`src/rtl/matrix_mult_seq.sv`:
```
// matrix_mult_seq: sequential DIMxDIM matrix multiplier, one result element per cycle over valid/ready buses.
// Define MATMUL_SEQ_ACCUM_EN to add each product onto the previous result (running sum, cleared only by reset).
module matrix_mult_seq #(
  parameter int DIM   = 4,
  parameter int DW    = 16,
  parameter int BUS_W = DIM*DIM*DW
) (
  input  logic             clk,
  input  logic             rst_n,
  input  logic             in_valid,
  output logic             in_ready,
  input  logic [BUS_W-1:0] in_data,
  output logic             out_valid,
  input  logic             out_ready,
  output logic [BUS_W-1:0] out_data,
  output logic             busy
);
  localparam int RW = (DIM > 1) ? $clog2(DIM) : 1;
  localparam logic [RW-1:0] LAST = RW'(DIM-1);
  typedef enum logic [1:0] {WAIT_A, WAIT_B, COMPUTE, DONE} state_t;
  state_t state_q, state_d;
  logic [BUS_W-1:0] a_q, b_q;
  logic [DW-1:0] a_m [DIM][DIM];
  logic [DW-1:0] b_m [DIM][DIM];
  logic [DW-1:0] res_q [DIM][DIM];
  logic [RW-1:0] row_q, col_q;
  logic [DW-1:0] dot, elem;
  logic in_fire, last;
  for (genvar i = 0; i < DIM; i++) begin : g_row
    for (genvar j = 0; j < DIM; j++) begin : g_col
      assign a_m[i][j] = a_q[(i*DIM+j)*DW +: DW];
      assign b_m[i][j] = b_q[(i*DIM+j)*DW +: DW];
      assign out_data[(i*DIM+j)*DW +: DW] = res_q[i][j];
    end
  end
  assign in_fire = in_valid && in_ready;
  assign last = (row_q == LAST) && (col_q == LAST);
  always_ff @(posedge clk or negedge rst_n)
    if (!rst_n) state_q <= WAIT_A;
    else state_q <= state_d;
  always_comb begin
    state_d = state_q;
    case (state_q)
      WAIT_A:  state_d = in_fire ? WAIT_B : WAIT_A;
      WAIT_B:  state_d = in_fire ? COMPUTE : WAIT_B;
      COMPUTE: state_d = last ? DONE : COMPUTE;
      DONE:    state_d = out_ready ? WAIT_A : DONE;
      default: state_d = WAIT_A;
    endcase
  end
  always_comb begin
    in_ready  = (state_q == WAIT_A) || (state_q == WAIT_B);
    out_valid = state_q == DONE;
    busy      = state_q != WAIT_A;
  end
  // Products and the sum wrap at DW bits, so truncating each term is exact.
  always_comb begin
    dot = '0;
    for (int m = 0; m < DIM; m++) dot = dot + a_m[row_q][m] * b_m[m][col_q];
  end
`ifdef MATMUL_SEQ_ACCUM_EN
  assign elem = res_q[row_q][col_q] + dot;
`else
  assign elem = dot;
`endif
  always_ff @(posedge clk or negedge rst_n)
    if (!rst_n) begin
      a_q   <= '0;
      b_q   <= '0;
      row_q <= '0;
      col_q <= '0;
      for (int i = 0; i < DIM; i++)
        for (int j = 0; j < DIM; j++) res_q[i][j] <= '0;
    end else begin
      if (state_q == WAIT_A && in_fire) a_q <= in_data;
      if (state_q == WAIT_B && in_fire) begin
        b_q   <= in_data;
        row_q <= '0;
        col_q <= '0;
      end
      if (state_q == COMPUTE) begin
        res_q[row_q][col_q] <= elem;
        col_q <= (col_q == LAST) ? '0 : col_q + 1'b1;
        row_q <= last ? '0 : (col_q == LAST) ? row_q + 1'b1 : row_q;
      end
    end
endmodule

```
`config.mk`:
```
export PLATFORM = ihp-sg13g2
export DESIGN_NAME = matrix_mult_seq
export DESIGN_NICKNAME = d
export VERILOG_FILES = /design/src/rtl/matrix_mult_seq.sv
export SDC_FILE = /design/constraint.sdc
export NUM_CORES = 2
export LEC_CHECK = 0
export BUFFER_PORTS_ARGS = -buffer_cell sg13g2_buf_2
export CAP_MARGIN = 5
export CORE_MARGIN = 20
export CORE_UTILIZATION = 30
export DETAILED_ROUTE_END_ITERATION = 7
export GPL_ROUTABILITY_DRIVEN = 1
export RECOVER_POWER = 25
export SLEW_MARGIN = 20
export SYNTH_ARGS = -nofsm -noshare
export SYNTH_HDL_FRONTEND = slang
export SYNTH_SLANG_ARGS = --single-unit
```
`constraint.sdc`:
```
create_clock -name clk -period 5.4 [get_ports clk]
set_input_delay 1.35 -clock clk [delete_from_list [all_inputs] [get_ports clk]]
set_output_delay 1.35 -clock clk [all_outputs]
set_load 0.005 [all_outputs]
```
After elaboration in Yosys (flattened, before gate mapping)
Cells that the tools add are included.
Widths: inputs -> output; s select.
{"block": "word_totals", "register_bits": 774, "latch_bits": 0, "mem_bits_rw": 0, "mem_bits_ro": 0, "inputBits": 260, "output_inout_bits": 259, "word_cells": 84, "mem_count": 0}
{"block": "classes", "n_addsub": 5, "multipliers": 4, "n_div": 0, "order_cmp": 4, "n_eq_ne": 6, "shift": 0, "n_mux": 31, "bitwise": 2, "reduce_logical": 11}
{"operator": "$bwmux 256", "n": 1}
{"operator": "$mux 64", "n": 3}
{"operator": "$mux 16", "n": 9}
{"operator": "$bmux 16 s2", "n": 4}
{"operator": "$bmux 64 s2", "n": 1}
{"operator": "$demux 64 s2", "n": 1}
{"operator": "$mul 16x16->16", "n": 4}
{"operator": "$add 16x16->16", "n": 3}
{"operator": "$demux 16 s2", "n": 1}
{"operator": "$mux 2", "n": 8}
{"operator": "$eq 2x2->1 const B", "n": 4}
{"operator": "$pmux 2 s4", "n": 1}
{"operator": "$ge 3x3->1 const B", "n": 2}
{"operator": "$logic_and 1x1->1", "n": 6}
{"operator": "$lt 3x1->1 const B", "n": 2}
{"operator": "$not 2->3", "n": 2}
{"operator": "$add 2x1->2 const B", "n": 2}
{"operator": "$reduce_bool 2->1", "n": 2}
{"operator": "$ne 3x2->1 const B", "n": 1}
{"operator": "$eq 2x1->1 const B", "n": 1}
{"operator": "$logic_not 2->1", "n": 1}
{"operator": "$mux 1", "n": 2}
{"operator": "$reduce_and 2->1", "n": 1}
{"operator": "$logic_or 1x1->1", "n": 1}

Logic depth before layout (Yosys ltp)
{"block": "logic_depth", "word_depth": 9, "ltp_mapped": 42, "depth_no_buf": 26}

Least setup slack after synthesis
No wires, ideal clock.
{"block": "synth_timing", "path_kind": "flip-flop to flip-flop", "start": "register row_q[1]", "end": "register res_q, in the netlist out_data[127]", "setup_time_ns": 0.127, "arrival_ns": 4.612, "t_required_ns": 5.273, "path_slack_ns": 0.661, "path_stages_with_launch": 39, "n_path_buf": 12, "synth_period_minus_slack_ns": 4.739, "cell_sequence": "dfrbpq_1 buf_8 buf_16 buf_16 mux4_1 buf_8 buf_16 nand2_1 xor2_1 xnor2_1 buf_1 xor2_1 a21o_1 nand4_1 a221oi_1 buf_2 xor2_1 xnor2_1 [... 3 more ...] and4_2 xor2_1 xnor2_1 a221oi_1 buf_2 o21ai_1 a21o_1 buf_4 a21o_1 a221oi_1 or4_1 buf_8 a22oi_1 nor4_2 xnor2_1 buf_8 buf_16 o21ai_1"}
{"block": "synth_between", "elab_chain_len": 9, "elab_cells_between_ends": 17, "classes_between": "add/sub: 3; mul: 4; order compare: 2; mux: 6; bitwise: 1; reduce/logical: 1"}
{"item": "start: declaration", "line_no": "26", "rtl": "logic [RW-1:0] row_q, col_q;"}
{"item": "start signal: assignment", "line_no": "84", "rtl": "row_q <= last ? '0 : (col_q == LAST) ? row_q + 1'b1 : row_q;"}
{"item": "$not 2->3 (implied by the code) (*)", "line_no": "59, 82"}
{"item": "$bmux 64 s2", "line_no": "59", "rtl": "for (int m = 0; m < DIM; m++) dot = dot + a_m[row_q][m] * b_m[m][col_q];"}
{"item": "$mux 64 (implied by the code) (2 in series)", "line_no": "59"}
{"item": "$mul 16x16->16", "line_no": "59"}
{"item": "$add 16x16->16 (3 in series)", "line_no": "59"}
{"item": "$bwmux 256 (*)", "line_no": "82", "rtl": "res_q[row_q][col_q] <= elem;"}
{"item": "end signal: indexed assignment", "line_no": "82"}
{"item": "end: declaration", "line_no": "25", "rtl": "logic [DW-1:0] res_q [DIM][DIM];"}
Mark *: on every way between the ends. The rest lies on a longest branch, timed or not. The select of a mux whose other input is x is not followed.
A chain may end at the register's enable or synchronous reset.

Worst setup path in the final report
{"block": "layout_timing", "start": "register col_q[1]", "end": "register res_q, in the netlist out_data[63]"}
{"block": "layout_between", "elab_chain_len": 9, "elab_cells_between_ends": 28, "classes_between": "add/sub: 3; mul: 4; order compare: 2; mux: 17; bitwise: 1; reduce/logical: 1"}
{"item": "start: declaration", "line_no": "26"}
{"item": "start signal: assignment", "line_no": "83", "rtl": "col_q <= (col_q == LAST) ? '0 : col_q + 1'b1;"}
{"item": "$not 2->3 (implied by the code) (*)", "line_no": "59, 82"}
{"item": "$bmux 16 s2", "line_no": "59"}
{"item": "$mux 16 (implied by the code) (2 in series)", "line_no": "59"}
{"item": "$mul 16x16->16", "line_no": "59"}
{"item": "$add 16x16->16 (3 in series)", "line_no": "59"}
{"item": "$bwmux 256 (*)", "line_no": "82"}
Marked as above.

==> out/metrics.cfg <==
[drt]
drt_iter0_drc = 3304
dr.pass1.iters = 5
vias = 48100
drc = 0
avgRoutedWirePerCell_um = 37.4
vias_per_cell = 6.63
routed_wl_mm = 271
drt.antenna.violating_nets = 0

[floorplan]
taps = 0
ios = 519
fp-row-count = 151
initial_utilization = 0.302
coreArea_mm2 = 0.328
die-area_mm2 = 0.378
die-height_um = 615
die_x_um = 615

[cells_and_area]
multi_input_area_mm2 = 0.0553
area_growth_pct = 15.7
regArea_mm2 = 0.0379
final_core_util = 0.350
fillers = 20600
drive_above_1_share = 0.130
antenna_cells = 0
fin_nets = 7498

[cts]
cts.clk_slew.worst_paths_ns = 0.02
clock_latency_ns = 0.37
cts.sinks = 774
htreeDepth = 4
cts_tree = done
root_buffer = buf_16
clock_tree.buffer_depth = 3
postCtsHoldBufs = 0
numCtsBuffers = 114

[logic_synthesis]
synth_seq_cells = 774
synth_seq_area_share = 0.383
syn_avg_cell_area_um2 = 16.4
ys.flop_type = dfrbpq_1
syn-instance-count = 6049
syn_nets = 6309
synth_cell_types = 38
syn_area_mm2 = 0.0991
ys_warn_count = 1

[placement]
numPortBuffers = 518
gp_congestion = 0.638
hpwl_mm = 229
dpl_worst_slack_ns = -0.0907

[sta]
fin_skew_ns = 0.0186
grt_setup_unrepaired = true
relSlewSlack = 0.567
final_max_slew_viol_count = 0
finalCriticalPeriod_ns = 5.21
setup_ws_ns = 0.187
worst_pin_slew_ns = 1.09
hold_violations = 0
period_share = 0.965
drv_fanout = 1
setup_viol_count_final = 0
fmax_mhz = 192

[setup_path]
cpMaxStageDelayCell = mux4_1
cpMostUsedCell = buf_1
criticalPathCategory = reg -> reg
cp_max_fo = 8
worstPathArrival_ns = 5.44
cp-start-kind = register
max_stage_delay_ns = 0.33
end_kind = register
worst_ep_required_time_ns = 5.62

[worst_hold_path]
min_path_type = reg -> reg

[status]
outcome = finished with violations
failed_checks = fanout limit

[run]
max_cap_violations = 0

[grt]
antenna_found_initial = 5
grt_pass1_wl_mm = 380
grt_use_total = 0.0881
grt_overflow = 0
grt_max_degree = 17
grt_pass1_vias = 46400

[layer usage]
| layer | global-route usage | wire, um | vias to the layer above | part of all wire |
|---|---|---|---|---|
| Metal3 | 0.153 | 128000 | 1796 | 0.47 |
| Metal2 | 0.199 | 128000 | 22800 | 0.47 |
| Metal1 | - | - | 23500 | - |
| Metal5 | 0 | 160 | - | 0.00059 |
| Metal4 | 0.00462 | 15000 | 29 | 0.055 |
[area by class of cell]
type | instances | share of cell area
multi-input combinational | 4592 | 0.483
sequential | 774 | 0.331
timing repair buffer | 1678 | 0.132
clock buffer | 129 | 0.0510
inverter | 78 | 0.00372
clock inverter | 1 | 0.0000633
[layout by cell type, fill, tap and decap left out, types with 53 or more instances in the layout]
master       n
nand2_1   1003
buf_1      931
dfrbpq_1   773
xnor2_1    725
buf_2      618
mux2_1     591
o21ai_1    501
nor2_1     274
xor2_1     252
a21oi_1    226
a21o_1     137
buf_16     134
mux4_1     128
nand3_1     92
and2_1      91
nand2b_1    87
a22oi_1     81
nand4_1     80
buf_8       80
inv_1       77
or2_1       53
[sequential cells by signal, indices dropped and copies added (netlist names)]
register / flops
b_q: 256
out_data: 256
state_q: 2
a_q: 256
col_q: 2
row_q: 2
[critical path, delay by kind of cell, from the launching register on]
kind / cells / cell delay [ns]
muxes: 1 / 0.33
AOI/OAI and AO/OA: 8 / 1.16
xor gates and xnor gates: 4 / 0.49
and+or+nand+nor: 12 / 1.69
buffers and inverters: 12 / 1.21
DFF: 1 / 0.19
[kinds of logic after synthesis]
family | share of synthesized area
buffers and inverters | 0.0617
and+or+nand+nor | 0.154
DFF | 0.383
xor gates and xnor gates | 0.143
muxes | 0.158
AOI/OAI and AO/OA | 0.101
[synth_stat cells (all sizes together), types with 80 or more instances]
cell type | count | area [um^2]
a22oi | 81 | 879
a21oi | 247 | 2250
xnor2 | 725 | 10500
nand2b | 87 | 789
nand3 | 92 | 835
mux4 | 128 | 4880
xor2 | 252 | 3660
a21o | 137 | 1740
nand4 | 80 | 871
nor2 | 280 | 2040
mux2 | 593 | 10800
buf | 605 | 5690
and2 | 92 | 835
nand2 | 1019 | 7400
dfrbpq | 774 | 37900
o21ai | 501 | 4550
[final timing paths]
path	from	to	slack, ns	depth (start not counted)
worst max-delay path	col_q[1]	out_data[63]	0.19	37
worst min-delay path	out_data[224]	out_data[224]	0.28	2
worst max register to register	col_q[1]	out_data[63]	0.19	37
worst min register to register	out_data[224]	out_data[224]	0.28	2
max in group asynchronous	rst_n	out_data[101]	2.42	7
min in group asynchronous	rst_n	a_q[38]	1.69	2
[per-stage QoR]
step,std cells,hold slack (ns),instance area [um^2],setup TNS [ns]
6_report,7252,0.281,115000,0
3_5_place_dp,6871,0.275,106000,-1.22
3_3_place_gp,6871,0.271,106000,-1.13
2_1_floorplan,6049,0.270,99100,0
4_1_cts,7059,0.283,112000,0
5_1_grt,7252,0.294,115000,-8.37
[repair_timing]
action	CTS	global route
pin swaps	18	158
setup buffers	58	193
endpoints found under the setup margin	53	93
gates resized for setup	14	124
gates cloned	0	0
Power is not shown: default switching activity piles up to over one toggle a cycle in this logic, so the estimate is an artifact.
